This run uses the IHP SG13G2 PDK with a modified .lib file. The gates' delay, capacitance and power values were changed, so the results differ from those of the original IHP SG13G2. The other PDK files (.lef, .gds, wire RC) are unchanged.

--- src/rtl/data_check.sv ---
// Frame receiver and self-synchronising PRBS checker for the 10-bit framed link test pattern.
// Locks on a comma head, checks the payload against the received-bit history and gathers error statistics.
module data_check #(
    parameter int          PRBS_LENGTH = 8,
    parameter int          SKIP_WORDS  = 2,
    parameter int          POLY_LENGHT = 9,
    parameter int          POLY_TAP    = 5,
    parameter int          INV_PATTERN = 1,
    parameter logic [9:0]  COMMA       = 10'b1100110011,
    parameter int          CNT_W       = 32
) (
    input  logic             clk,
    input  logic             rst,
    input  logic [9:0]       data_in,
    input  logic             clear_cnt,
    output logic             lock,
    output logic             frame_done,
    output logic             frame_err,
    output logic [CNT_W-1:0] bit_err_cnt,
    output logic [CNT_W-1:0] frame_cnt,
    output logic [CNT_W-1:0] bad_frame_cnt
);

    typedef enum logic [1:0] {HUNT, PAYLOAD, TAIL} state_t;

    localparam int                WCNT_W = $clog2(PRBS_LENGTH + 1);
    localparam logic [WCNT_W-1:0] SKIP_C = WCNT_W'(SKIP_WORDS);
    localparam logic [WCNT_W-1:0] LAST_C = WCNT_W'(PRBS_LENGTH - 1);
    localparam logic              INV    = (INV_PATTERN != 0);

    state_t                 state_q, state_d;
    logic [WCNT_W-1:0]      wcnt_q, wcnt_d;
    // hist_q[0] is the most recently received bit, hist_q[i] is i+1 bits back.
    logic [POLY_LENGHT-1:0] hist_q, hist_d;
    logic                   flag_q, flag_d;
    logic                   lock_q, lock_d;
    logic                   done_q, done_d;
    logic                   ferr_q, ferr_d;
    logic [CNT_W-1:0]       berr_q, berr_d;
    logic [CNT_W-1:0]       fcnt_q, fcnt_d;
    logic [CNT_W-1:0]       bad_q, bad_d;

    logic [POLY_LENGHT-1:0] h;
    logic [9:0]             err_vec;
    logic                   pred;
    logic [3:0]             pop;
    logic [CNT_W:0]         berr_sum;

    always_comb begin
        state_d  = state_q;
        wcnt_d   = wcnt_q;
        hist_d   = hist_q;
        flag_d   = flag_q;
        done_d   = 1'b0;
        ferr_d   = 1'b0;
        berr_d   = berr_q;
        fcnt_d   = fcnt_q;
        bad_d    = bad_q;
        h        = hist_q;
        err_vec  = '0;
        pred     = 1'b0;
        pop      = '0;
        berr_sum = '0;

        case (state_q)
            HUNT: begin
                if (data_in == COMMA) begin
                    state_d = PAYLOAD;
                    wcnt_d  = '0;
                    flag_d  = 1'b0;
                end
            end
            PAYLOAD: begin
                // Bit 9 is earliest; later bits of the word see earlier ones in h.
                for (int i = 9; i >= 0; i--) begin
                    pred       = h[POLY_LENGHT-1] ^ h[POLY_TAP-1] ^ INV;
                    err_vec[i] = data_in[i] ^ pred;
                    h          = {h[POLY_LENGHT-2:0], data_in[i]};
                end
                hist_d = h;
                if (wcnt_q >= SKIP_C) begin
                    for (int i = 0; i < 10; i++) pop = pop + 4'(err_vec[i]);
                end
                if (pop != 4'd0) flag_d = 1'b1;
                berr_sum = {1'b0, berr_q} + (CNT_W+1)'(pop);
                berr_d   = berr_sum[CNT_W] ? '1 : berr_sum[CNT_W-1:0];
                if (wcnt_q == LAST_C) state_d = TAIL;
                else                  wcnt_d  = wcnt_q + WCNT_W'(1);
            end
            TAIL: begin
                done_d  = 1'b1;
                ferr_d  = flag_q | (data_in != COMMA);
                state_d = HUNT;
                if (fcnt_q != '1)          fcnt_d = fcnt_q + CNT_W'(1);
                if (ferr_d && bad_q != '1) bad_d  = bad_q + CNT_W'(1);
            end
            default: state_d = HUNT;
        endcase

        lock_d = (state_d != HUNT);

        if (clear_cnt) begin
            berr_d = '0;
            fcnt_d = '0;
            bad_d  = '0;
        end
    end

    always_ff @(posedge clk) begin
        if (rst) begin
            state_q <= HUNT;
            wcnt_q  <= '0;
            hist_q  <= '0;
            flag_q  <= 1'b0;
            lock_q  <= 1'b0;
            done_q  <= 1'b0;
            ferr_q  <= 1'b0;
            berr_q  <= '0;
            fcnt_q  <= '0;
            bad_q   <= '0;
        end else begin
            state_q <= state_d;
            wcnt_q  <= wcnt_d;
            hist_q  <= hist_d;
            flag_q  <= flag_d;
            lock_q  <= lock_d;
            done_q  <= done_d;
            ferr_q  <= ferr_d;
            berr_q  <= berr_d;
            fcnt_q  <= fcnt_d;
            bad_q   <= bad_d;
        end
    end

    assign lock          = lock_q;
    assign frame_done    = done_q;
    assign frame_err     = ferr_q;
    assign bit_err_cnt   = berr_q;
    assign frame_cnt     = fcnt_q;
    assign bad_frame_cnt = bad_q;

endmodule

--- config.mk ---
export PLATFORM = ihp-sg13g2
export DESIGN_NAME = data_check
export DESIGN_NICKNAME = d
export VERILOG_FILES = /design/src/rtl/data_check.sv
export SDC_FILE = /design/constraint.sdc
export NUM_CORES = 1
export LEC_CHECK = 0
export BUFFER_PORTS_ARGS = -buffer_cell sg13g2_buf_1
export CORE_ASPECT_RATIO = 1.2
export CORE_MARGIN = 20
export CORE_UTILIZATION = 57
export CTS_CLUSTER_DIAMETER = 30
export DETAILED_ROUTE_END_ITERATION = 8
export GPL_TIMING_DRIVEN = 0
export HOLD_SLACK_MARGIN = 0.1
export LIB_FILES = /design/modified/sg13g2_stdcell_typ_1p20V_25C.lib
export PLACE_DENSITY = 0.82
export SLEW_MARGIN = 15
export SYNTH_ARGS = -nofsm -noshare
export SYNTH_HDL_FRONTEND = slang
export SYNTH_SLANG_ARGS = --single-unit
export TNS_END_PERCENT = 20
--- constraint.sdc ---
create_clock -name clk -period 4.4 [get_ports clk]
set_clock_uncertainty 0.15 [all_clocks]
set_input_delay 0 -clock clk [delete_from_list [all_inputs] [get_ports clk]]
set_output_delay 0 -clock clk [all_outputs]
set_load 0.005 [all_outputs]
--- ihp-sg13g2_excerpts/config.mk ---
# Some lines of ihp-sg13g2/config.mk
# The design's config.mk overrides what is set with ?=.
export DONT_USE_CELLS += \
sg13g2_lgcp_1 \
sg13g2_sighold \
sg13g2_slgcp_1 \
sg13g2_dfrbp_2
export MIN_ROUTING_LAYER    ?= Metal2
export MAX_ROUTING_LAYER    ?= Metal5
--- ihp-sg13g2_excerpts/tech.lef ---
# Some lines of ihp-sg13g2/lef/sg13g2_tech.lef
LAYER Metal1
  TYPE ROUTING ;
  DIRECTION HORIZONTAL ;
  PITCH 0.42 ;
  WIDTH 0.16 ;
END Metal1
LAYER Metal2
  TYPE ROUTING ;
  DIRECTION VERTICAL ;
  PITCH 0.48 ;
  WIDTH 0.20 ;
END Metal2
LAYER Metal3
  TYPE ROUTING ;
  DIRECTION HORIZONTAL ;
  PITCH 0.42 ;
  WIDTH 0.20 ;
END Metal3
LAYER Metal4
  TYPE ROUTING ;
  DIRECTION VERTICAL ;
  PITCH 0.48 ;
  WIDTH 0.20 ;
END Metal4
LAYER Metal5
  TYPE ROUTING ;
  DIRECTION HORIZONTAL ;
  PITCH 0.42 ;
  WIDTH 0.20 ;
END Metal5
# Some lines of ihp-sg13g2/lef/sg13g2_stdcell.lef
SITE CoreSite
  CLASS CORE ;
  SIZE 0.48 BY 3.78 ;
END CoreSite
--- ihp-sg13g2_excerpts/setRC.tcl ---
# Some lines of ihp-sg13g2/setRC.tcl
# Resistance in kohm and capacitance in pF, per um of wire. Final timing uses extracted values instead.
set_layer_rc -layer Metal2 -resistance 2.53519E-03 -capacitance 1.69121E-04
set_layer_rc -layer Metal3 -resistance 1.54329E-03 -capacitance 1.82832E-04
set_layer_rc -layer Metal4 -resistance 6.31424E-04 -capacitance 1.66454E-04
set_layer_rc -layer Metal5 -resistance 6.84051E-04 -capacitance 8.57431E-05
set_wire_rc -signal -resistance 2.07259E-03 -capacitance 1.73072E-04
set_wire_rc -clock -resistance 2.48603E-03 -capacitance 1.44812E-04
--- ihp-sg13g2_excerpts/modified/cells.lib ---
/* modified .lib: these are not the original PDK's values */
/* Excerpt of the modified library that the flow read. Cells: for some kinds of gate, the type with
   the most total area after synthesis of the first run. Some cells of the worst setup path after
   synthesis of the first run are included. Some of that path's arcs have their delay table, with
   only the index points near the path's slews and loads. Where several tables fit an arc's edges,
   the slowest sets its delay; tables that set no delay on this path are left out. The other tables
   are samples, cut to their first index points. Other cells, attributes and tables are omitted. */
/* /design/modified/sg13g2_stdcell_typ_1p20V_25C.lib (modified) */
library (sg13g2_stdcell_typ_1p20V_25C) {
  delay_model : table_lookup;
  capacitive_load_unit (1,pf);
  leakage_power_unit : "1pW";
  time_unit : "1ns";
  voltage_unit : "1V";
  nom_voltage : 1.2;
  power_lut_template (POWER_7x7ds1) {
    variable_1 : input_transition_time;
    variable_2 : total_output_net_capacitance;
  }
  lu_table_template (TIMING_DELAY_7x7ds1) {
    variable_1 : input_net_transition;
    variable_2 : total_output_net_capacitance;
  }
  power_lut_template (passive_POWER_7x1ds1) {
    variable_1 : input_transition_time;
  }
  cell (sg13g2_a21o_2) {
    area : 14.5152;
    pin (X) {
      direction : "output";
      function : "((A1*A2)+B1)";
      timing () {
        related_pin : "A2";
        timing_sense : positive_unate;
        timing_type : combinational;
        when : "!B1";
        cell_fall (TIMING_DELAY_7x7ds1) {
          index_1 ("0.0186, 0.0966, 0.174");
          index_2 ("0.001, 0.0468");
          values ( \
            "0.253886, 0.410242", \
            "0.318645, 0.47512", \
            "0.367484, 0.526578" \
          );
        }
      }
    }
    pin (A1) {
      direction : "input";
      capacitance : 0.00263784;
    }
    pin (A2) {
      direction : "input";
      capacitance : 0.00263207;
    }
    pin (B1) {
      direction : "input";
      capacitance : 0.00250116;
    }
  }
  cell (sg13g2_a21oi_1) {
    area : 9.072;
    cell_leakage_power : 151.11;
    pin (Y) {
      direction : "output";
      function : "!((A1*A2)+B1)";
    }
    pin (A1) {
      direction : "input";
      capacitance : 0.00274267;
    }
    pin (A2) {
      direction : "input";
      capacitance : 0.00277504;
    }
    pin (B1) {
      direction : "input";
      capacitance : 0.00261924;
    }
  }
  cell (sg13g2_and2_1) {
    area : 9.072;
    cell_leakage_power : 284.853;
    pin (X) {
      direction : "output";
      function : "(A*B)";
      timing () {
        related_pin : "A";
        timing_sense : positive_unate;
        timing_type : combinational;
        cell_fall (TIMING_DELAY_7x7ds1) {
          index_1 ("0.0186, 0.0966, 0.174");
          index_2 ("0.001, 0.0234, 0.039");
          values ( \
            "0.0930278, 0.185292, 0.242916", \
            "0.148397, 0.242961, 0.300818", \
            "0.182907, 0.280116, 0.338314" \
          );
        }
      }
    }
    pin (A) {
      direction : "input";
      capacitance : 0.00188149;
    }
    pin (B) {
      direction : "input";
      capacitance : 0.00187673;
    }
  }
  cell (sg13g2_buf_1) {
    area : 7.2576;
    cell_leakage_power : 175.404;
    pin (X) {
      direction : "output";
      function : "A";
    }
    pin (A) {
      direction : "input";
      capacitance : 0.00194652;
    }
  }
  cell (sg13g2_buf_8) {
    area : 23.5872;
    pin (X) {
      direction : "output";
      function : "A";
      timing () {
        related_pin : "A";
        timing_sense : positive_unate;
        timing_type : combinational;
        cell_fall (TIMING_DELAY_7x7ds1) {
          index_1 ("0.0966, 0.174, 0.3294");
          index_2 ("0.001, 0.1872");
          values ( \
            "0.168333, 0.280478", \
            "0.209894, 0.325675", \
            "0.269932, 0.393925" \
          );
        }
      }
    }
    pin (A) {
      direction : "input";
      capacitance : 0.00736657;
    }
  }
  cell (sg13g2_dfrbpq_1) {
    area : 48.9888;
    cell_leakage_power : 1347.76;
    pin (Q) {
      direction : "output";
      function : "IQ";
      timing () {
        related_pin : "CLK";
        timing_sense : non_unate;
        timing_type : rising_edge;
        cell_fall (TIMING_DELAY_7x7ds1) {
          index_1 ("0.0186, 0.0966");
          index_2 ("0.001, 0.0234, 0.039");
          values ( \
            "0.266913, 0.361774, 0.421655", \
            "0.331977, 0.427056, 0.487173" \
          );
        }
      }
    }
    pin (CLK) {
      direction : "input";
      capacitance : 0.00238192;
      internal_power () {
        rise_power (passive_POWER_7x1ds1) {
          index_1 ("0.0186, 0.0966, 0.174");
          values ( \
            "0.00927931, 0.00895482, 0.008977" \
          );
        }
      }
    }
    pin (D) {
      direction : "input";
      capacitance : 0.00122087;
    }
    pin (RESET_B) {
      direction : "input";
      capacitance : 0.00437453;
    }
    ff (IQ,IQN) {
      clear : "RESET_B'";
      clocked_on : "CLK";
      next_state : "D";
    }
  }
  cell (sg13g2_inv_1) {
    area : 5.4432;
    cell_leakage_power : 131.677;
    pin (Y) {
      direction : "output";
      function : "!(A)";
      timing () {
        related_pin : "A";
        timing_sense : negative_unate;
        timing_type : combinational;
        cell_rise (TIMING_DELAY_7x7ds1) {
          index_1 ("0.0186, 0.0966");
          index_2 ("0.001, 0.0234");
          values ( \
            "0.0333148, 0.137533", \
            "0.0645301, 0.206354" \
          );
        }
      }
    }
    pin (A) {
      direction : "input";
      capacitance : 0.00235131;
    }
  }
  cell (sg13g2_mux2_1) {
    area : 18.144;
    cell_leakage_power : 438.483;
    pin (X) {
      direction : "output";
      function : "(!S*A0)+(S*A1)";
      timing () {
        related_pin : "A0";
        timing_sense : positive_unate;
        timing_type : combinational;
        cell_rise (TIMING_DELAY_7x7ds1) {
          index_1 ("0.0186, 0.0966, 0.174");
          index_2 ("0.001, 0.0234");
          values ( \
            "0.0894269, 0.169364", \
            "0.129626, 0.209939", \
            "0.156981, 0.238305" \
          );
        }
      }
    }
    pin (A0) {
      direction : "input";
      capacitance : 0.00278055;
    }
    pin (A1) {
      direction : "input";
      capacitance : 0.00288461;
    }
    pin (S) {
      direction : "input";
      capacitance : 0.00505031;
    }
  }
  cell (sg13g2_nand3_1) {
    area : 9.072;
    cell_leakage_power : 220.578;
    pin (Y) {
      direction : "output";
      function : "!(A*B*C)";
    }
    pin (A) {
      direction : "input";
      capacitance : 0.0025054;
    }
    pin (B) {
      direction : "input";
      capacitance : 0.00261826;
    }
    pin (C) {
      direction : "input";
      capacitance : 0.00259188;
    }
  }
  cell (sg13g2_nand4_1) {
    area : 10.8864;
    pin (Y) {
      direction : "output";
      function : "!(A*B*C*D)";
      timing () {
        related_pin : "D";
        timing_sense : negative_unate;
        timing_type : combinational;
        cell_fall (TIMING_DELAY_7x7ds1) {
          index_1 ("0.0186, 0.0966, 0.174");
          index_2 ("0.001, 0.0234");
          values ( \
            "0.121946, 0.383508", \
            "0.159927, 0.426278", \
            "0.185955, 0.460751" \
          );
        }
      }
    }
    pin (A) {
      direction : "input";
      capacitance : 0.0024978;
    }
    pin (B) {
      direction : "input";
      capacitance : 0.002619;
    }
    pin (C) {
      direction : "input";
      capacitance : 0.00263529;
    }
    pin (D) {
      direction : "input";
      capacitance : 0.00260943;
    }
  }
  cell (sg13g2_nor2_1) {
    area : 7.2576;
    cell_leakage_power : 113.605;
    pin (Y) {
      direction : "output";
      function : "!(A+B)";
      timing () {
        related_pin : "A";
        timing_sense : negative_unate;
        timing_type : combinational;
        cell_rise (TIMING_DELAY_7x7ds1) {
          index_1 ("0.0186, 0.0966");
          index_2 ("0.001, 0.0234");
          values ( \
            "0.0457232, 0.18848", \
            "0.0715156, 0.222404" \
          );
        }
      }
      internal_power () {
        related_pin : "B";
        rise_power (POWER_7x7ds1) {
          index_1 ("0.0186, 0.0966");
          index_2 ("0.001, 0.0234");
          values ( \
            "0.00255497, 0.00303285", \
            "0.00245955, 0.00274313" \
          );
        }
      }
    }
    pin (A) {
      direction : "input";
      capacitance : 0.00240214;
    }
    pin (B) {
      direction : "input";
      capacitance : 0.00230606;
    }
  }
  cell (sg13g2_o21ai_1) {
    area : 9.072;
    cell_leakage_power : 312.801;
    pin (Y) {
      direction : "output";
      function : "!((A1+A2)*B1)";
      timing () {
        related_pin : "A1";
        timing_sense : negative_unate;
        timing_type : combinational;
        cell_rise (TIMING_DELAY_7x7ds1) {
          index_1 ("0.0186, 0.0966, 0.174");
          index_2 ("0.001, 0.0234, 0.039");
          values ( \
            "0.0922413, 0.308605, 0.456758", \
            "0.131581, 0.353324, 0.501867", \
            "0.15716, 0.391596, 0.540683" \
          );
        }
      }
    }
    pin (A1) {
      direction : "input";
      capacitance : 0.00256238;
    }
    pin (A2) {
      direction : "input";
      capacitance : 0.00253886;
    }
    pin (B1) {
      direction : "input";
      capacitance : 0.00243932;
    }
  }
  cell (sg13g2_or2_1) {
    area : 9.072;
    cell_leakage_power : 282.642;
    pin (X) {
      direction : "output";
      function : "(A+B)";
      timing () {
        related_pin : "A";
        timing_sense : positive_unate;
        timing_type : combinational;
        cell_rise (TIMING_DELAY_7x7ds1) {
          index_1 ("0.0966, 0.174, 0.3294");
          index_2 ("0.001, 0.0234, 0.039");
          values ( \
            "0.194543, 0.332858, 0.423309", \
            "0.244394, 0.384517, 0.474883", \
            "0.316551, 0.460618, 0.550769" \
          );
        }
      }
    }
    pin (A) {
      direction : "input";
      capacitance : 0.00185156;
    }
    pin (B) {
      direction : "input";
      capacitance : 0.00172284;
    }
  }
  cell (sg13g2_tiehi) {
    area : 7.2576;
    cell_leakage_power : 153.295;
    pin (L_HI) {
      direction : "output";
      function : "1";
    }
  }
  cell (sg13g2_xnor2_1) {
    area : 14.5152;
    cell_leakage_power : 405.115;
    pin (Y) {
      direction : "output";
      function : "!(A^B)";
      timing () {
        related_pin : "A";
        timing_sense : positive_unate;
        timing_type : combinational;
        when : "B";
        cell_fall (TIMING_DELAY_7x7ds1) {
          index_1 ("0.0186, 0.0966");
          index_2 ("0.001, 0.0234");
          values ( \
            "0.0946867, 0.223374", \
            "0.141956, 0.270913" \
          );
        }
      }
      internal_power () {
        related_pin : "B";
        rise_power (POWER_7x7ds1) {
          index_1 ("0.0186, 0.0966, 0.174");
          index_2 ("0.001, 0.0234, 0.039");
          values ( \
            "0.00636373, 0.00633728, 0.0061929", \
            "0.00609398, 0.0062201, 0.00618945", \
            "0.00609844, 0.00623125, 0.00618726" \
          );
        }
      }
    }
    pin (A) {
      direction : "input";
      capacitance : 0.00393525;
    }
    pin (B) {
      direction : "input";
      capacitance : 0.00356182;
    }
  }
}
# results with the modified .lib
# Yosys cells after proc, flatten, opt, wreduce, memory -nomap -nowiden
# Index checks and enable logic that the tools add are counted.
# W data, S select, Z words.
# totals
ff_bits	115
latchBits	0
ramBits	0
mem_bits_ro	0
input_bits	13
out_inout_bits	99
wordCells	90
n_memories	0
# op_classes
add_sub_neg	13
n_mul	0
div	0
n_lt_le_gt_ge	1
eq_ne	10
shifts	0
muxes	13
n_bitwise	32
n_reduce_logical	11
# ops
operator	count
$add A32 B1 Y32 const B	2
$ne A32 B32 Y1 const B	2
$add A32 B4 Y33	1
$mux W32	1
$add A4 B1 Y4	6
$xor A1 B1 Y1	20
$mux W4	4
$not A1 Y1	11
$eq A10 B10 Y1 const B	1
$ne A10 B10 Y1 const B	1
$pmux W4 S2	1
$ne A2 B2 Y1 const B	3
$reduce_and A3 Y1	2
$add A3 B1 Y4	1
$add A4 B1 Y4 const B	1
$eq A4 B3 Y1 const B	1
$ge A4 B2 Y1 const B	1
$mux W2	2
$pmux W2 S2	1
$reduce_and A2 Y1	2
$reduce_bool A2 Y1	2
$reduce_bool A4 Y1	1
$reduce_or A2 Y1	2
$add A2 B1 Y3	1
other kinds (8)	10

# Logic depth before layout (Yosys ltp)
# Gate-level depths: netlist of the first run.
# depth
depth_word	17
depth_mapped	17
depth_no_buf	12

# Worst setup path before layout of the first run
# No wires, ideal clock.
# synth_timing
path_kind	register to register
startpoint	reg hist_q[1]
endpoint	reg berr_q[30] (netlist: bit_err_cnt[30])
setup_ns	0.288
arrival_ns	3.515
required_time_ns	3.962
path_slack_ns	0.448
stages_incl_launch_ff	17
n_path_buf	4
period_less_slack_ns	3.952
path_cell_list	dfrbpq_1 xnor2_1 xnor2_1 a21oi_1 or2_1 buf_4 a221oi_1 or4_1 a21o_2 and3_1 buf_2 a22oi_1 nand4_1 buf_8 buf_16 and2_1 a221oi_1
# synth_between
elab_chain_cells	15
word_cells_on_any_way	18
classes_between	add/sub: 9; mux: 3; bitwise: 6
# synth_lines
item	line	text
start: declaration	34	logic [POLY_LENGHT-1:0] hist_q, hist_d;
start signal: assignment	124	hist_q <= hist_d;
$xor A1 B1 Y1	76	pred = h[POLY_LENGHT-1] ^ h[POLY_TAP-1] ^ INV;
$not A1 Y1 (no source line)	--	
$xor A1 B1 Y1	77	err_vec[i] = data_in[i] ^ pred;
$add A2 B1 Y3	82	for (int i = 0; i < 10; i++) pop = pop + 4'(err_vec[i]);
$add A3 B1 Y4	82	
$add A4 B1 Y4 (2 in series)	82	
$add A4 B1 Y4 * (4 in series)	82	
$mux W4 *	81	if (wcnt_q >= SKIP_C) begin
$mux W4 *	65	case (state_q)
$add A32 B4 Y33 *	85	berr_sum = {1'b0, berr_q} + (CNT_W+1)'(pop);
$mux W32 *	86	berr_d = berr_sum[CNT_W] ? '1 : berr_sum[CNT_W-1:0];
end signal: assignment	129	berr_q <= berr_d;
end: declaration	39	logic [CNT_W-1:0] berr_q, berr_d;
# Mark *: on every way between the ends. The rest lies on a longest branch, timed or not. The select of a mux whose other input is x is not followed.
# A chain may end at the register's enable or synchronous reset.

# Final worst setup path of the first run
# layout_timing
startpoint	reg hist_q[1]
endpoint	reg berr_q[24] (netlist: bit_err_cnt[24])
# The elaborated chain is that of the path after synthesis.

# Use of the excerpt's cells after synthesis of the first run
# synth_cells_by_type
cell_type	count	area_um2
dfrbpq_1	115	5633.7
xnor2_1	60	870.9
nor2_1	102	740.3
nand3_1	56	508.0
and2_1	41	372.0
nand4_1	29	315.7
a21oi_1	31	281.2
buf_1	36	261.3
inv_1	23	125.2
buf_8	5	117.9
or2_1	9	81.6
mux2_1	4	72.6
o21ai_1	5	45.4
a21o_2	1	14.5
tiehi	1	7.3
other types (18)	215	2347.7
all cells	733	11795.3

# Worst setup path after synthesis of the first run, arc by arc
# No wires, ideal clock.
# synth_launch
path_kind	register to register
launch_clk_at_ns	0.0000
# synth_arcs
cell_type	pins	edges	input_transition_ns	load_cap_pF	cell_delay_ns
dfrbpq_1	CLK -> Q	rise -> fall	0.0000	0.0103	0.2908
xnor2_1	A -> Y	fall -> fall	0.0712	0.0071	0.1616
xnor2_1	B -> Y	fall -> fall	0.0888	0.0091	0.1790
a21oi_1	A1 -> Y	fall -> rise	0.0986	0.0018	0.1581
or2_1	A -> X	rise -> rise	0.1080	0.0033	0.2163
buf_4	A -> X	rise -> rise	0.0573	0.0114	0.1682
a221oi_1	B2 -> Y	rise -> fall	0.0514	0.0034	0.1475
or4_1	D -> X	fall -> fall	0.1889	0.0026	0.4170
a21o_2	A2 -> X	fall -> fall	0.0893	0.0096	0.3420
and3_1	A -> X	fall -> fall	0.0851	0.0022	0.1536
buf_2	A -> X	fall -> fall	0.0398	0.0097	0.1390
a22oi_1	B2 -> Y	fall -> rise	0.0488	0.0027	0.1415
nand4_1	D -> Y	rise -> fall	0.1361	0.0072	0.2486
buf_8	A -> X	fall -> fall	0.1803	0.0382	0.2355
buf_16	A -> X	fall -> fall	0.0604	0.0238	0.1462
and2_1	A -> X	fall -> fall	0.0368	0.0027	0.1129
a221oi_1	A2 -> Y	fall -> rise	0.0359	0.0012	0.2570
# synth_path_end
arrival_ns	3.5147
required_time_ns	3.9625
path_slack_ns	0.4477

# results with the modified .lib
==> report_table.html, run 1 <==
<table>
<tr><th>Metric</th><th>Value</th></tr>
<tr><th colspan="2">Detailed routing</th></tr>
<tr><td>DRT Pass-1 Iters</td><td>4</td></tr>
<tr><td>Metal3 routed WL</td><td>10040 µm</td></tr>
<tr><td>Routed wire length</td><td>between 20000 and 25000 µm</td></tr>
<tr><td>Vias after detailed routing</td><td>6011</td></tr>
<tr><td>Per-cell via count in the routed design</td><td>5.515</td></tr>
<tr><td>Number of DRC violations after detailed routing</td><td>0</td></tr>
<tr><td>DRT antenna net count</td><td>0</td></tr>
<tr><td>DR iter-0 viols</td><td>371</td></tr>
<tr><td>Sum of Metal4 wire segment lengths after detailed routing</td><td>973 µm</td></tr>
<tr><td>Metal2 Wirelength</td><td>about 14000 µm</td></tr>
<tr><td>Per-cell routed wire length</td><td>between 20 and 25 µm</td></tr>
<tr><th colspan="2">Finish</th></tr>
<tr><td>P&amp;R area growth vs syn</td><td>34.70%</td></tr>
<tr><td>Multi-input logic area</td><td>5530 µm²</td></tr>
<tr><td>Number of inserted filler cells in the final layout</td><td>782</td></tr>
<tr><td>Final instance count without filler cells</td><td>~1100</td></tr>
<tr><td>Summed area of non-filler cells in the final layout</td><td>15890 µm²</td></tr>
<tr><td>Sequential standard cell area</td><td>~5600 µm²</td></tr>
<tr><td>Post-layout net count</td><td>1092</td></tr>
<tr><td>Number of antenna repair diodes</td><td>0</td></tr>
<tr><td>Post-layout utilization of the core</td><td>0.8019</td></tr>
<tr><td>Proportion of layout cells with a drive suffix above 1</td><td>0.07798</td></tr>
<tr><th colspan="2">Timing</th></tr>
<tr><td>Setup repair after global routing missed its margin</td><td>true</td></tr>
<tr><td>Setup violators final</td><td>5</td></tr>
<tr><td>Max-slew headroom</td><td>0.8122</td></tr>
<tr><td>Total count of hold-check failures in the final report</td><td>0</td></tr>
<tr><td>Transition time at the pin with the least slew margin</td><td>0.4708 ns</td></tr>
<tr><td>Minimum clock period after layout</td><td>between 4 and 5 ns</td></tr>
<tr><td>Worst hold slack</td><td>around 0.33 ns</td></tr>
<tr><td>Maximum operating frequency</td><td>224.2 MHz</td></tr>
<tr><td>Post-route clock period utilization</td><td>1.014</td></tr>
<tr><td>Max-slew violation total from the final report</td><td>0</td></tr>
<tr><td>PnR worst setup slack</td><td>-0.05951 ns</td></tr>
<tr><td>Number of max-fanout violations in the final report</td><td>1</td></tr>
<tr><th colspan="2">Synthesis</th></tr>
<tr><td>Area share of the leading cell type in the synthesized netlist</td><td>0.4776</td></tr>
<tr><td>Warnings from Yosys</td><td>1</td></tr>
<tr><td>Largest area contributor in the netlist</td><td>dfrbpq_1</td></tr>
<tr><td>Synthesized instance count</td><td>~730</td></tr>
<tr><td>Proportion of synthesized chip area in sequential cells</td><td>0.4776</td></tr>
<tr><td>Number of register bits inferred by synthesis</td><td>115</td></tr>
<tr><td>Combined area of all synthesized cells</td><td>11800 µm²</td></tr>
<tr><td>Average cell area after synthesis</td><td>between 15 and 20 µm²</td></tr>
<tr><td>Top post-synthesis cells by area</td><td>dfrbpq_1, xnor2_1, nor2_1</td></tr>
<tr><td>Count of different cell masters after synthesis</td><td>33</td></tr>
<tr><th colspan="2">Placement</th></tr>
<tr><td>Worst slack, placed</td><td>-0.3448 ns</td></tr>
<tr><td>Post-detail-place hpwl</td><td>17570 µm</td></tr>
<tr><td>Post-Place Cell Area</td><td>roughly 14000 µm²</td></tr>
<tr><td>RePlAce Congestion</td><td>0.5521</td></tr>
<tr><td>Placed cell count</td><td>985</td></tr>
<tr><td># port buffers</td><td>about 110</td></tr>
<tr><th colspan="2">GRT</th></tr>
<tr><td>Initial antenna violation count</td><td>0</td></tr>
<tr><td>GR Util All Layers</td><td>0.1007</td></tr>
<tr><td>Largest net degree at the start of global routing</td><td>17</td></tr>
<tr><td>Via count of the first global-routing pass</td><td>5866</td></tr>
<tr><td>Wire length of the first global-routing pass</td><td>39120 µm</td></tr>
<tr><td>Gr ovfl total</td><td>0</td></tr>
<tr><th colspan="2">Die</th></tr>
<tr><td>Chip Height</td><td>197.6 µm</td></tr>
<tr><td>Die span in x</td><td>171.3 µm</td></tr>
<tr><td>Initial cell density of the core</td><td>0.5953</td></tr>
<tr><td>I/O pin count</td><td>112</td></tr>
<tr><td>Area of the die</td><td>33850 µm²</td></tr>
<tr><td>Std-Cell Rows</td><td>40</td></tr>
<tr><td>Taps Inserted</td><td>0</td></tr>
<tr><td>Placeable core region</td><td>19810 µm²</td></tr>
<tr><th colspan="2">Setup path</th></tr>
<tr><td>Slowest-stage cell, CP</td><td>or4_1</td></tr>
<tr><td>Startpoint types</td><td>flip-flop</td></tr>
<tr><td>Worst path cell trace</td><td>xnor2_1 &gt; xnor2_1 &gt; mux2_1 &gt; o21ai_1 &gt; a221oi_1 &gt; or4_1 &gt; a21o_2 &gt; a21oi_2 &gt; buf_1 &gt; nand4_1 &gt; nand4_1 &gt; buf_8 &gt; buf_8 &gt; buf_8 &gt; nand4_1 &gt; a221oi_1</td></tr>
<tr><td>CP max FO</td><td>8</td></tr>
<tr><td>Data required time of the critical path</td><td>4.60 ns</td></tr>
<tr><td>Setup CP Type</td><td>reg -&gt; reg</td></tr>
<tr><td>Arrival time at the worst endpoint</td><td>4.66 ns</td></tr>
<tr><td>Critical path endpoint category</td><td>flip-flop</td></tr>
<tr><td>Maximum cell stage delay along the critical path</td><td>0.47 ns</td></tr>
<tr><td>Worst reg2reg setup slack</td><td>-0.06 ns</td></tr>
<tr><th colspan="2">Clock network</th></tr>
<tr><td>CTS Buf Count</td><td>slightly below 50</td></tr>
<tr><td>Clock Sinks</td><td>115</td></tr>
<tr><td>H-Tree Depth</td><td>5</td></tr>
<tr><td>Clock root buffer</td><td>buf_8</td></tr>
<tr><td>Clock slew at the register clock pins of the worst setup and hold paths</td><td>0.04 ns</td></tr>
<tr><td>CTS tree</td><td>done</td></tr>
<tr><td>CTS max path bufs</td><td>3</td></tr>
<tr><td>Clk Latency, worst-skew pair</td><td>0.64 ns</td></tr>
<tr><th colspan="2">Worst hold path</th></tr>
<tr><td>Worst min-delay path class</td><td>in -&gt; reg</td></tr>
<tr><th colspan="2">Power</th></tr>
<tr><td>Worst VDD drop</td><td>2.657 mV</td></tr>
<tr><td>Power per Cell Area</td><td>191.0 nW/µm²</td></tr>
<tr><td>Leakage power</td><td>812.5 nW</td></tr>
<tr><th colspan="2">Job</th></tr>
<tr><td>Number of maximum-capacitance violations</td><td>0</td></tr>
<tr><th colspan="2">Outcome</th></tr>
<tr><td>Violations in the final reports</td><td>max-fanout violations, negative setup slack</td></tr>
<tr><td>Run status</td><td>finished, violations left</td></tr>
</table>
==> routing by layer <==
metal / part of all wire / track usage
Metal2: 0.56 / 0.2744
Metal3: 0.40 / 0.1413
Metal4: 0.039 / 0.001463
Metal5: 0 / 0
==> cell families (layout without fill, tap and decap cells) <==
kind of cell              after synthesis  in the layout  share of synthesized area
and+or+nand+nor                       368            368                     0.2710
DFF                                   115            115                     0.4776
xor gates and xnor gates               93             93                     0.1144
AOI/OAI and AO/OA                      78             78                    0.07521
buffers and inverters                  74            317                    0.05492
muxes                                   4              4                   0.006153
other                                   1            115                  0.0006153
==> worst paths after layout <==
check | start | end | depth (start not counted)
max | hist_q[1] | bit_err_cnt[24] | 16
min | data_in[5] | hist_q[5] | 4
max reg2reg | hist_q[1] | bit_err_cnt[24] | 16
min reg2reg | wcnt_q[3] | state_q[1] | 1
==> per-stage QoR <==
stage               TNS [ns]  total power, mW
global placement           0            1.313
finish               -0.1871            3.034
CTS                        0            3.033
detailed placement    -6.017            1.318
floorplan                  0            1.290
global route          -8.603            3.126
==> where the power goes <==
group	total, mW	internal (mW)	switching (mW)
Combinational	0.149	0.0646	0.0839
Sequential	1.18	1.18	0.0000375
Clock	1.70	1.32	0.384
Total	3.03	2.57	0.468
==> synthesized netlist by cell type, drive strengths merged <==
library cell	instances
mux2	4
and3	14
or2	9
and2	41
nor4	6
nand3b	4
or4	1
nor3	18
a221oi	14
a22oi	3
buf	51
nor2b	9
and4	6
xor2	33
nand2	68
xnor2	60
o21ai	5
tiehi	1
inv	23
nand2b	5
a21o	22
nand4	29
a21oi	34
nor2	102
dfrbpq	115
nand3	56
==> area by class of cell <==
| class | instances | area share |
|---|---|---|
| inverter | 23 | 0.007879 |
| clock inverter | 13 | 0.004454 |
| sequential | 115 | 0.3549 |
| multi-input combinational | 543 | 0.3481 |
| tie | 115 | 0.05253 |
| clock buffer | 49 | 0.09467 |
| buffer | 49 | 0.03277 |
| timing repair buffer | 183 | 0.1047 |
==> critical path, delay by kind of cell (launching register included) <==
| family | cells | cell delay (ns) |
|---|---|---|
| AOI/OAI and AO/OA | 5 | 1.46 |
| and+or+nand+nor | 4 | 0.99 |
| buffers and inverters | 4 | 0.68 |
| muxes | 1 | 0.17 |
| xor gates and xnor gates | 2 | 0.38 |
| DFF | 1 | 0.34 |
==> registers in the layout, summed over array words and instances, names as in the netlist <==
signal and cells:
frame_done 1, lock 1, flag_q 1, frame_cnt 32
bad_frame_cnt 32, bit_err_cnt 32, state_q 2, wcnt_q 4
hist_q 9, frame_err 1
==> cells in the final DEF, fill, tap and decap left out <==
master	n
buf_16	20
mux2_1	4
a221oi_1	14
nor2b_1	9
nand3b_1	4
a21oi_1	28
tiehi	115
or4_1	1
and3_1	12
a22oi_1	3
and4_1	6
a21o_1	21
buf_4	3
nor2_1	102
nand3_1	56
nand4_1	29
dfrbpq_2	3
and3_2	2
nand2b_1	5
xnor2_1	60
nand2_1	68
a21o_2	1
dlygate4sd3_1	20
nor4_1	6
xor2_1	33
inv_1	36
a21oi_2	6
buf_2	8
o21ai_1	5
buf_1	189
nor3_2	1
and2_1	41
or2_1	9
dfrbpq_1	112
nor3_1	17
buf_8	41
==> repair_timing <==
| action | 4_1_cts | 5_1_grt |
|---|---|---|
| gates resized for setup | 14 | 20 |
| pin swaps | 17 | 25 |
| endpoints found under the hold margin | 15 | 0 |
| cloned | 0 | 0 |
| endpoints found under the setup margin | 28 | 31 |
| hold buffers | 20 | 0 |
| setup buffers | 11 | 14 |
Note: power is estimated with default switching activity, not from simulation.
==> inputs of run 2 (changes only) <==
--- a/config.mk
+++ b/config.mk
@@ -6,7 +6,6 @@
 export NUM_CORES = 1
 export LEC_CHECK = 0
 export BUFFER_PORTS_ARGS = -buffer_cell sg13g2_buf_1
-export CORE_ASPECT_RATIO = 1.2
 export CORE_MARGIN = 20
 export CORE_UTILIZATION = 57
 export CTS_CLUSTER_DIAMETER = 30
@@ -15,6 +14,7 @@
 export HOLD_SLACK_MARGIN = 0.1
 export LIB_FILES = /design/modified/sg13g2_stdcell_typ_1p20V_25C.lib
 export PLACE_DENSITY = 0.82
+export SETUP_SLACK_MARGIN = 0.02
 export SLEW_MARGIN = 15
 export SYNTH_ARGS = -nofsm -noshare
 export SYNTH_HDL_FRONTEND = slang
# results with the modified .lib
==> run 2 against run 1 <==
Compared with the run above: the flow still finishes with violations (max-fanout violations, negative setup slack); largest cell class unchanged; core utilization down 1.3 points; routed wire length up 2.7%; clock-buffer cell count unchanged; critical path depth up 3; clock power about the same; fmax down 5.3%; worst setup slack worse by 0.25 ns; hold slack worse by 0.039 ns; non-clock buffer count up 14.
==> report_table.html, run 2 (same netlist as run 1, synthesis figures left out) <==
<table>
<tr><th>Metric</th><th>Value</th></tr>
<tr><th colspan="2">Setup path</th></tr>
<tr><td>Count of cells along the worst register-to-register path</td><td>19 (was 16)</td></tr>
<tr><td>Setup CP Type</td><td>reg -&gt; reg (unchanged)</td></tr>
<tr><td>Startpoint of the worst-slack reg-to-reg timing path</td><td>hist_q[4] (was hist_q[1])</td></tr>
<tr><td>Slowest-stage cell, CP</td><td>or4_1 (unchanged)</td></tr>
<tr><td>Data required time of the critical path</td><td>4.64 ns (was 4.60 ns)</td></tr>
<tr><td>Largest delay share family, worst path</td><td>buffers and inverters (was compound AO/OA/AOI/OAI gates)</td></tr>
<tr><td>Crit Reg-Reg Endpoint</td><td>bit_err_cnt[11] (was bit_err_cnt[24])</td></tr>
<tr><td>CP max FO</td><td>8 (unchanged)</td></tr>
<tr><td>Buffering stage count on the worst path with inverters included</td><td>7 (was 4)</td></tr>
<tr><td>Maximum cell stage delay along the critical path</td><td>0.45 ns (was 0.47 ns)</td></tr>
<tr><td>Worst path cell trace</td><td>xnor2_1 &gt; xnor2_1 &gt; xor2_1 &gt; buf_1 &gt; xnor2_1 &gt; xnor2_1 &gt; buf_1 &gt; or4_1 &gt; a21o_2 &gt; and3_1 &gt; a22oi_1 &gt; nand4_1 &gt; buf_8 &gt; buf_16 &gt; buf_8 &gt; buf_8 &gt; buf_8 &gt; nand3_1 &gt; nand3_1 (was xnor2_1 &gt; xnor2_1 &gt; mux2_1 &gt; o21ai_1 &gt; a221oi_1 &gt; or4_1 &gt; a21o_2 &gt; a21oi_2 &gt; buf_1 &gt; nand4_1 &gt; nand4_1 &gt; buf_8 &gt; buf_8 &gt; buf_8 &gt; nand4_1 &gt; a221oi_1)</td></tr>
<tr><td>Arrival time at the worst endpoint</td><td>4.95 ns (was 4.66 ns)</td></tr>
<tr><td>Critical path endpoint category</td><td>flip-flop (unchanged)</td></tr>
<tr><td>Worst reg2reg setup slack</td><td>-0.31 ns (was -0.06 ns)</td></tr>
<tr><td>Startpoint types</td><td>flip-flop (unchanged)</td></tr>
<tr><th colspan="2">Placement</th></tr>
<tr><td>Post-detail-place hpwl</td><td>17870 µm (was 17570 µm)</td></tr>
<tr><td>Worst slack, placed</td><td>-0.5577 ns (was -0.3448 ns)</td></tr>
<tr><td># port buffers</td><td>111 (unchanged)</td></tr>
<tr><td>RePlAce Congestion</td><td>0.5160 (was 0.5521)</td></tr>
<tr><th colspan="2">GRT</th></tr>
<tr><td>Largest net degree at the start of global routing</td><td>17 (unchanged)</td></tr>
<tr><td>GR Util All Layers</td><td>0.09989 (was 0.1007)</td></tr>
<tr><td>Most utilized layer in the global route result</td><td>Metal2 (unchanged)</td></tr>
<tr><td>Wire length of the first global-routing pass</td><td>39100 µm (was 39120 µm)</td></tr>
<tr><td>GR Metal4 Demand/Resource</td><td>0.0004031 (was 0.001463)</td></tr>
<tr><td>Via count of the first global-routing pass</td><td>5832 (was 5866)</td></tr>
<tr><td>Metal2 Track Usage GR</td><td>0.2755 (was 0.2744)</td></tr>
<tr><td>Gr ovfl total</td><td>0 (unchanged)</td></tr>
<tr><td>Initial antenna violation count</td><td>0 (unchanged)</td></tr>
<tr><td>Global routing usage on Metal3</td><td>0.1402 (was 0.1413)</td></tr>
<tr><th colspan="2">Clock network</th></tr>
<tr><td>Clk Latency, worst-skew pair</td><td>0.63 ns (was 0.64 ns)</td></tr>
<tr><td>CTS Buf Count</td><td>49 (unchanged)</td></tr>
<tr><td>CTS max path bufs</td><td>3 (unchanged)</td></tr>
<tr><td>H-Tree Depth</td><td>5 (unchanged)</td></tr>
<tr><td>Clock root buffer</td><td>buf_8 (unchanged)</td></tr>
<tr><td>Clock Sinks</td><td>115 (unchanged)</td></tr>
<tr><td>CTS tree</td><td>done (unchanged)</td></tr>
<tr><td>Clock slew at the register clock pins of the worst setup and hold paths</td><td>0.04 ns (about the same)</td></tr>
<tr><th colspan="2">Timing</th></tr>
<tr><td>Transition time at the pin with the least slew margin</td><td>0.6497 ns (was 0.4708 ns)</td></tr>
<tr><td>Setup TNS Final</td><td>-6.483 ns (was -0.1871 ns)</td></tr>
<tr><td>PnR worst setup slack</td><td>-0.3097 ns (was -0.05951 ns)</td></tr>
<tr><td>Max-slew headroom</td><td>0.7409 (was 0.8122)</td></tr>
<tr><td>Setup repair after global routing missed its margin</td><td>true (unchanged)</td></tr>
<tr><td>Total count of hold-check failures in the final report</td><td>0 (unchanged)</td></tr>
<tr><td>Post-route clock period utilization</td><td>1.070 (was 1.014)</td></tr>
<tr><td>Minimum clock period after layout</td><td>4.710 ns (was 4.460 ns)</td></tr>
<tr><td>Number of max-fanout violations in the final report</td><td>1 (unchanged)</td></tr>
<tr><td>Maximum operating frequency</td><td>212.3 MHz (was 224.2 MHz)</td></tr>
<tr><td>Setup violators final</td><td>29 (was 5)</td></tr>
<tr><td>Max-slew violation total from the final report</td><td>0 (unchanged)</td></tr>
<tr><th colspan="2">Finish</th></tr>
<tr><td>Most frequent cells in the layout</td><td>buf_1, tiehi, dfrbpq_1 (unchanged)</td></tr>
<tr><td>Number of antenna repair diodes</td><td>0 (unchanged)</td></tr>
<tr><td>Number of inserted filler cells in the final layout</td><td>805 (was 782)</td></tr>
<tr><td>Post-layout net count</td><td>1106 (was 1092)</td></tr>
<tr><td>Most common cell after layout, fill and taps aside</td><td>buf_1 (unchanged)</td></tr>
<tr><td>Proportion of layout cells with a drive suffix above 1</td><td>0.07699 (was 0.07798)</td></tr>
<tr><td>P&amp;R area growth vs syn</td><td>34.29% (was 34.70%)</td></tr>
<tr><th colspan="2">Detailed routing</th></tr>
<tr><td>Vias after detailed routing</td><td>6127 (was 6011)</td></tr>
<tr><td>DRT antenna net count</td><td>0 (unchanged)</td></tr>
<tr><td>DR iter-0 viols</td><td>404 (was 371)</td></tr>
<tr><td>Routed wire length</td><td>25640 µm (was 24960 µm)</td></tr>
<tr><td>DRT Pass-1 Iters</td><td>5 (was 4)</td></tr>
<tr><td>Per-cell routed wire length</td><td>23.22 µm (was 22.90 µm)</td></tr>
<tr><td>Number of DRC violations after detailed routing</td><td>0 (unchanged)</td></tr>
<tr><td>Per-cell via count in the routed design</td><td>5.550 (was 5.515)</td></tr>
<tr><th colspan="2">Power</th></tr>
<tr><td>Worst VDD drop</td><td>5.736 mV (was 2.657 mV)</td></tr>
<tr><td>Power per Cell Area</td><td>195.5 nW/µm² (was 191.0 nW/µm²)</td></tr>
<tr><td>Leakage power</td><td>863.6 nW (was 812.5 nW)</td></tr>
<tr><th colspan="2">Die</th></tr>
<tr><td>Area of the die</td><td>33800 µm² (was 33850 µm²)</td></tr>
<tr><td>Die span in x</td><td>183.9 µm (was 171.3 µm)</td></tr>
<tr><td>Placeable core region</td><td>20070 µm² (was 19810 µm²)</td></tr>
<tr><td>Std-Cell Rows</td><td>37 (was 40)</td></tr>
<tr><td>Taps Inserted</td><td>0 (unchanged)</td></tr>
<tr><td>Chip Height</td><td>183.9 µm (was 197.6 µm)</td></tr>
<tr><td>I/O pin count</td><td>112 (unchanged)</td></tr>
<tr><td>Initial cell density of the core</td><td>0.5876 (was 0.5953)</td></tr>
<tr><th colspan="2">Worst hold path</th></tr>
<tr><td>Hold path startpoint</td><td>data_in[1] (was data_in[5])</td></tr>
<tr><td>Worst min-delay path class</td><td>in -&gt; reg (unchanged)</td></tr>
<tr><td>WHS Endpoint</td><td>hist_q[1] (was hist_q[5])</td></tr>
<tr><td>Worst hold path stage count</td><td>4 (unchanged)</td></tr>
<tr><th colspan="2">Outcome</th></tr>
<tr><td>Violations in the final reports</td><td>max-fanout violations, negative setup slack (unchanged)</td></tr>
<tr><td>Run status</td><td>finished, violations left (unchanged)</td></tr>
<tr><th colspan="2">Job</th></tr>
<tr><td>Number of maximum-capacitance violations</td><td>0 (unchanged)</td></tr>
</table>
[run 2: cell count changes in the layout (fill, tap and decap cells not counted), sizes merged]
| cell | before | now |
|---|---|---|
| buf | 261 | 283 |
| dlygate4sd3 | 20 | 12 |
[run 2: power by group]
| part | internal (mW) | total (mW) | switching (mW) |
|---|---|---|---|
| clock network | 1.32 | 1.70 | 0.388 |
| logic | 0.102 | 0.209 | 0.107 |
| registers | 1.18 | 1.18 | 0.0000418 |
| total | 2.60 | 3.10 | 0.494 |
[run 2: worst max path at each step]
stage                            to  slack (ns)  cells past startpoint  startpoint
floorplan           bit_err_cnt[30]        0.45                     16   hist_q[1]
global placement    bit_err_cnt[30]        0.07                     15   hist_q[3]
detailed placement  bit_err_cnt[11]       -0.56                     18   hist_q[3]
CTS                 bit_err_cnt[24]       -0.02                     16   hist_q[3]
global route        bit_err_cnt[25]       -0.58                     16   hist_q[4]
finish              bit_err_cnt[11]       -0.31                     19   hist_q[4]
[run 2: area by class of cell]
cell class	count	area, µm²	share of cell area
Buffer	50	522.5	0.03299
Clock buffer	49	1504	0.09496
Clock inverter	13	70.76	0.004467
Inverter	23	125.2	0.007904
Multi-Input combinational cell	543	5530	0.3491
Sequential cell	115	5639	0.3560
Tie cell	115	834.6	0.05269
Timing Repair Buffer	196	1613	0.1018
[run 2: metal layers]
layer | part of all wire | vias to the layer above | wire length, µm
Metal3 | 0.40 | 241 | 10270
Metal2 | 0.54 | 2714 | 13950
Metal4 | 0.055 | 0 | 1419
Metal5 | 0 | - | 0
Metal1 | - | 3172 | -
[run 2: what timing repair did]
item | in CTS | in global routing
hold buffers | 12 | 0
setup buffers | 36 | 10
pin swaps | 26 | 13
setup endpoints to repair | 25 | 32
gates resized for setup | 23 | 4
hold endpoints to repair | 16 | 0
[run 2: worst reg2reg max path: stages, from the launching register on]
cell and delay, ns:
dfrbpq_2 0.35, xnor2_1 0.15, xnor2_1 0.22, xor2_1 0.23
buf_1 0.23, xnor2_1 0.17, xnor2_1 0.20, buf_1 0.21
or4_1 0.45, a21o_2 0.34, and3_1 0.20, a22oi_1 0.22
nand4_1 0.28, buf_8 0.27, buf_16 0.15, buf_8 0.15
buf_8 0.15, buf_8 0.15, nand3_1 0.06, nand3_1 0.13
[run 2: through the flow]
stage          instance area [µm²]  utilization  std cells  hold WS [ns]  total power, mW
2_1_floorplan                12620            -        847       0.05826            1.290
3_3_place_gp                 13430       0.6690        958        0.2443            1.314
3_5_place_dp                 13620       0.6787        985        0.2474            1.318
4_1_cts                      15750       0.7848       1094        0.2435            3.076
5_1_grt                      15840       0.7891       1104        0.3076            3.180
6_report                     15840       0.7891       1104        0.2946            3.097
==> inputs of run 3 (changes only) <==
--- a/config.mk
+++ b/config.mk
@@ -14,7 +14,7 @@
 export HOLD_SLACK_MARGIN = 0.1
 export LIB_FILES = /design/modified/sg13g2_stdcell_typ_1p20V_25C.lib
 export PLACE_DENSITY = 0.82
-export SETUP_SLACK_MARGIN = 0.02
+export SETUP_SLACK_MARGIN = 0.1
 export SLEW_MARGIN = 15
 export SYNTH_ARGS = -nofsm -noshare
 export SYNTH_HDL_FRONTEND = slang
# results with the modified .lib
==> run 3 against run 2 <==
Compared with the run above: the run still ends with max-fanout violations, negative setup slack unresolved; core utilization shrank 0.14 points; global-route usage fell by 0.21 points; sequential cell count did not move; via count down 2.3%; first-iteration DRC count down 12%; design area down 0.18%; die area is the same; worst setup slack better by 0.15 ns; hold slack got worse by 0.12 ns; critical path depth increased by 1; combinational power fell by 25%; critical endpoint is now bit_err_cnt[4]; highest routed layer unchanged.
==> report_table.html, run 3 (same netlist as run 1, synthesis figures left out) <==
<table>
<tr><th>Metric</th><th>Value</th></tr>
<tr><th colspan="2">Clock network</th></tr>
<tr><td>CTS Buf Count</td><td>49 (unchanged)</td></tr>
<tr><td>Clock Sinks</td><td>115 (unchanged)</td></tr>
<tr><td>Clk Latency, worst-skew pair</td><td>0.64 ns (was 0.63 ns)</td></tr>
<tr><td>CTS tree</td><td>done (unchanged)</td></tr>
<tr><td>CTS max path bufs</td><td>3 (unchanged)</td></tr>
<tr><td>Clock slew at the register clock pins of the worst setup and hold paths</td><td>0.04 ns (about the same)</td></tr>
<tr><td>Clock root buffer</td><td>buf_8 (unchanged)</td></tr>
<tr><td>H-Tree Depth</td><td>5 (unchanged)</td></tr>
<tr><th colspan="2">Setup path</th></tr>
<tr><td>Critical path endpoint category</td><td>flip-flop (unchanged)</td></tr>
<tr><td>Arrival time at the worst endpoint</td><td>4.81 ns (was 4.95 ns)</td></tr>
<tr><td>CP dominant cell by count</td><td>buf_1</td></tr>
<tr><td>Total number of cells along the worst setup path</td><td>20 (was 19)</td></tr>
<tr><td>Maximum cell stage delay along the critical path</td><td>0.34 ns (was 0.45 ns)</td></tr>
<tr><td>Slowest-stage cell, CP</td><td>dfrbpq_2 (was or4_1)</td></tr>
<tr><td>Largest delay share family, worst path</td><td>buffers and inverters (unchanged)</td></tr>
<tr><td>Worst path cell trace</td><td>xnor2_1 &gt; xnor2_1 &gt; buf_1 &gt; buf_1 &gt; xnor2_1 &gt; buf_1 &gt; a21oi_2 &gt; buf_1 &gt; a221oi_1 &gt; nand3b_1 &gt; and3_1 &gt; buf_2 &gt; a22oi_1 &gt; nand4_1 &gt; buf_8 &gt; buf_16 &gt; buf_16 &gt; buf_2 &gt; a21o_1 &gt; nand3_1 (was xnor2_1 &gt; xnor2_1 &gt; xor2_1 &gt; buf_1 &gt; xnor2_1 &gt; xnor2_1 &gt; buf_1 &gt; or4_1 &gt; a21o_2 &gt; and3_1 &gt; a22oi_1 &gt; nand4_1 &gt; buf_8 &gt; buf_16 &gt; buf_8 &gt; buf_8 &gt; buf_8 &gt; nand3_1 &gt; nand3_1)</td></tr>
<tr><td>Setup CP Type</td><td>reg -&gt; reg (unchanged)</td></tr>
<tr><td>CP max FO</td><td>6 (was 8)</td></tr>
<tr><td>Startpoint types</td><td>flip-flop (unchanged)</td></tr>
<tr><td>Data required time of the critical path</td><td>4.65 ns (was 4.64 ns)</td></tr>
<tr><td>Buffering stage count on the worst path with inverters included</td><td>9 (was 7)</td></tr>
<tr><td>Count of cells along the worst register-to-register path</td><td>20 (was 19)</td></tr>
<tr><th colspan="2">Detailed routing</th></tr>
<tr><td>DRT Pass-1 Iters</td><td>5 (unchanged)</td></tr>
<tr><td>Routed wire length</td><td>25090 µm (was 25640 µm)</td></tr>
<tr><td>Top layer used by detailed routing</td><td>Metal4 (unchanged)</td></tr>
<tr><td>Sum of Metal4 wire segment lengths after detailed routing</td><td>1137 µm (was 1419 µm)</td></tr>
<tr><td>DRT antenna net count</td><td>0 (unchanged)</td></tr>
<tr><td>Number of DRC violations after detailed routing</td><td>0 (unchanged)</td></tr>
<tr><td>Per-cell via count in the routed design</td><td>5.520 (was 5.550)</td></tr>
<tr><td>DR iter-0 viols</td><td>355 (was 404)</td></tr>
<tr><td>Vias after detailed routing</td><td>5984 (was 6127)</td></tr>
<tr><td>Metal3 routed WL</td><td>10030 µm (was 10270 µm)</td></tr>
<tr><td>Per-cell routed wire length</td><td>23.14 µm (was 23.22 µm)</td></tr>
<tr><td>Metal2 Wirelength</td><td>13910 µm (was 13950 µm)</td></tr>
<tr><th colspan="2">Placement</th></tr>
<tr><td>Placed cell count</td><td>985 (unchanged)</td></tr>
<tr><td>Post-detail-place hpwl</td><td>17870 µm (unchanged)</td></tr>
<tr><td>RePlAce Congestion</td><td>0.5160 (unchanged)</td></tr>
<tr><td>Worst slack, placed</td><td>-0.5577 ns (unchanged)</td></tr>
<tr><td># port buffers</td><td>111 (unchanged)</td></tr>
<tr><th colspan="2">Outcome</th></tr>
<tr><td>Violations in the final reports</td><td>max-fanout violations, negative setup slack (unchanged)</td></tr>
<tr><td>Run status</td><td>finished, violations left (unchanged)</td></tr>
<tr><th colspan="2">Finish</th></tr>
<tr><td>Number of antenna repair diodes</td><td>0 (unchanged)</td></tr>
<tr><td>Most frequent cells in the layout</td><td>buf_1, tiehi, dfrbpq_1 (unchanged)</td></tr>
<tr><td>Final instance count without filler cells</td><td>1084 (was 1104)</td></tr>
<tr><td>Post-layout net count</td><td>1086 (was 1106)</td></tr>
<tr><td>Most common cell after layout, fill and taps aside</td><td>buf_1 (unchanged)</td></tr>
<tr><td>P&amp;R area growth vs syn</td><td>34.04% (was 34.29%)</td></tr>
<tr><td>Post-layout utilization of the core</td><td>0.7877 (was 0.7891)</td></tr>
<tr><td>Proportion of layout cells with a drive suffix above 1</td><td>0.07565 (was 0.07699)</td></tr>
<tr><th colspan="2">Power</th></tr>
<tr><td>Leakage power</td><td>877.2 nW (was 863.6 nW)</td></tr>
<tr><td>Power per Cell Area</td><td>192.5 nW/µm² (was 195.5 nW/µm²)</td></tr>
<tr><td>Overall power</td><td>3.043 mW (was 3.097 mW)</td></tr>
<tr><td>Worst VDD drop</td><td>4.090 mV (was 5.736 mV)</td></tr>
<tr><th colspan="2">Die</th></tr>
<tr><td>Initial cell density of the core</td><td>0.5876 (unchanged)</td></tr>
<tr><td>Std-Cell Rows</td><td>37 (unchanged)</td></tr>
<tr><td>Die span in x</td><td>183.9 µm (unchanged)</td></tr>
<tr><td>Placeable core region</td><td>20070 µm² (unchanged)</td></tr>
<tr><td>Chip Height</td><td>183.9 µm (unchanged)</td></tr>
<tr><td>Area of the die</td><td>33800 µm² (unchanged)</td></tr>
<tr><td>I/O pin count</td><td>112 (unchanged)</td></tr>
<tr><td>Taps Inserted</td><td>0 (unchanged)</td></tr>
<tr><th colspan="2">GRT</th></tr>
<tr><td>Wire length of the first global-routing pass</td><td>38340 µm (was 39100 µm)</td></tr>
<tr><td>Initial antenna violation count</td><td>0 (unchanged)</td></tr>
<tr><td>Via count of the first global-routing pass</td><td>5759 (was 5832)</td></tr>
<tr><td>Largest net degree at the start of global routing</td><td>17 (unchanged)</td></tr>
<tr><td>GR Util All Layers</td><td>0.09779 (was 0.09989)</td></tr>
<tr><td>Gr ovfl total</td><td>0 (unchanged)</td></tr>
<tr><th colspan="2">Timing</th></tr>
<tr><td>Minimum clock period after layout</td><td>4.563 ns (was 4.710 ns)</td></tr>
<tr><td>Number of max-fanout violations in the final report</td><td>1 (unchanged)</td></tr>
<tr><td>Setup violators final</td><td>25 (was 29)</td></tr>
<tr><td>Max-slew headroom</td><td>0.7211 (was 0.7409)</td></tr>
<tr><td>PnR worst setup slack</td><td>-0.1630 ns (was -0.3097 ns)</td></tr>
<tr><td>Max-slew violation total from the final report</td><td>0 (unchanged)</td></tr>
<tr><td>Worst hold slack</td><td>0.1781 ns (was 0.2946 ns)</td></tr>
<tr><td>Total count of hold-check failures in the final report</td><td>0 (unchanged)</td></tr>
<tr><td>Setup repair after global routing missed its margin</td><td>true (unchanged)</td></tr>
<tr><td>Post-route clock period utilization</td><td>1.037 (was 1.070)</td></tr>
<tr><td>Maximum operating frequency</td><td>219.2 MHz (was 212.3 MHz)</td></tr>
<tr><td>Transition time at the pin with the least slew margin</td><td>0.6993 ns (was 0.6497 ns)</td></tr>
<tr><th colspan="2">Worst hold path</th></tr>
<tr><td>Worst hold path stage count</td><td>7 (was 4)</td></tr>
<tr><td>Worst min-delay path class</td><td>in -&gt; reg (unchanged)</td></tr>
<tr><th colspan="2">Job</th></tr>
<tr><td>Number of maximum-capacitance violations</td><td>0 (unchanged)</td></tr>
</table>
## run 3: cell types whose count changed in the layout (fill, tap and decap cells not counted), sizes merged
cell  delta
buf     -20
## run 3: path summary, 6_finish.rpt
path               from             end  slack [ns]
min reg2reg   wcnt_q[3]      state_q[1]        0.36
min          data_in[8]          flag_q        0.18
max           hist_q[1]  bit_err_cnt[4]       -0.16
max reg2reg   hist_q[1]  bit_err_cnt[4]       -0.16
## run 3: metrics by stage
| step | TNS [ns] | instance area, µm² |
|---|---|---|
| after detailed placement | -7.509 | 13620 |
| after floorplan | 0 | 12620 |
| after global routing | -10.95 | 15810 |
| after CTS | -0.5297 | 15620 |
| after global placement | 0 | 13430 |
| final | -2.624 | 15810 |
## run 3: where the power goes
group / switching (mW) / internal [mW]
registers: 0.0000410 / 1.18
clock network: 0.386 / 1.32
logic: 0.0882 / 0.0684
total: 0.474 / 2.57
## run 3: repair_timing
action / CTS / global route
hold buffers: 12 / 0
hold endpoints to repair: 16 / 0
pin swaps: 19 / 19
setup buffers: 16 / 9
resized for setup: 23 / 8
endpoints found under the setup margin: 29 / 32
## run 3: layout make-up
type | count | area (µm²)
Clock buffer | 49 | 1504
Fill cell | 799 | 4262
Sequential cell | 115 | 5637
Buffer | 51 | 575.2
Tie cell | 115 | 834.6
Inverter | 23 | 125.2
Multi-Input combinational cell | 543 | 5514
Timing Repair Buffer | 175 | 1550
Clock inverter | 13 | 70.76
## run 3: layer usage
| layer | GRT usage | up-vias |
|---|---|---|
| Metal1 | - | 3142 |
| Metal5 | 0 | - |
| Metal3 | 0.1388 | 193 |
| Metal2 | 0.2663 | 2649 |
| Metal4 | 0.001747 | 0 |
## run 3: worst min-delay path: stages
cell and delay (ns):
buf_1 0.15, xnor2_1 0.18, nor2_1 0.10, a21oi_2 0.13, nand4_1 0.09, a22oi_1 0.13, nor2_1 0.06
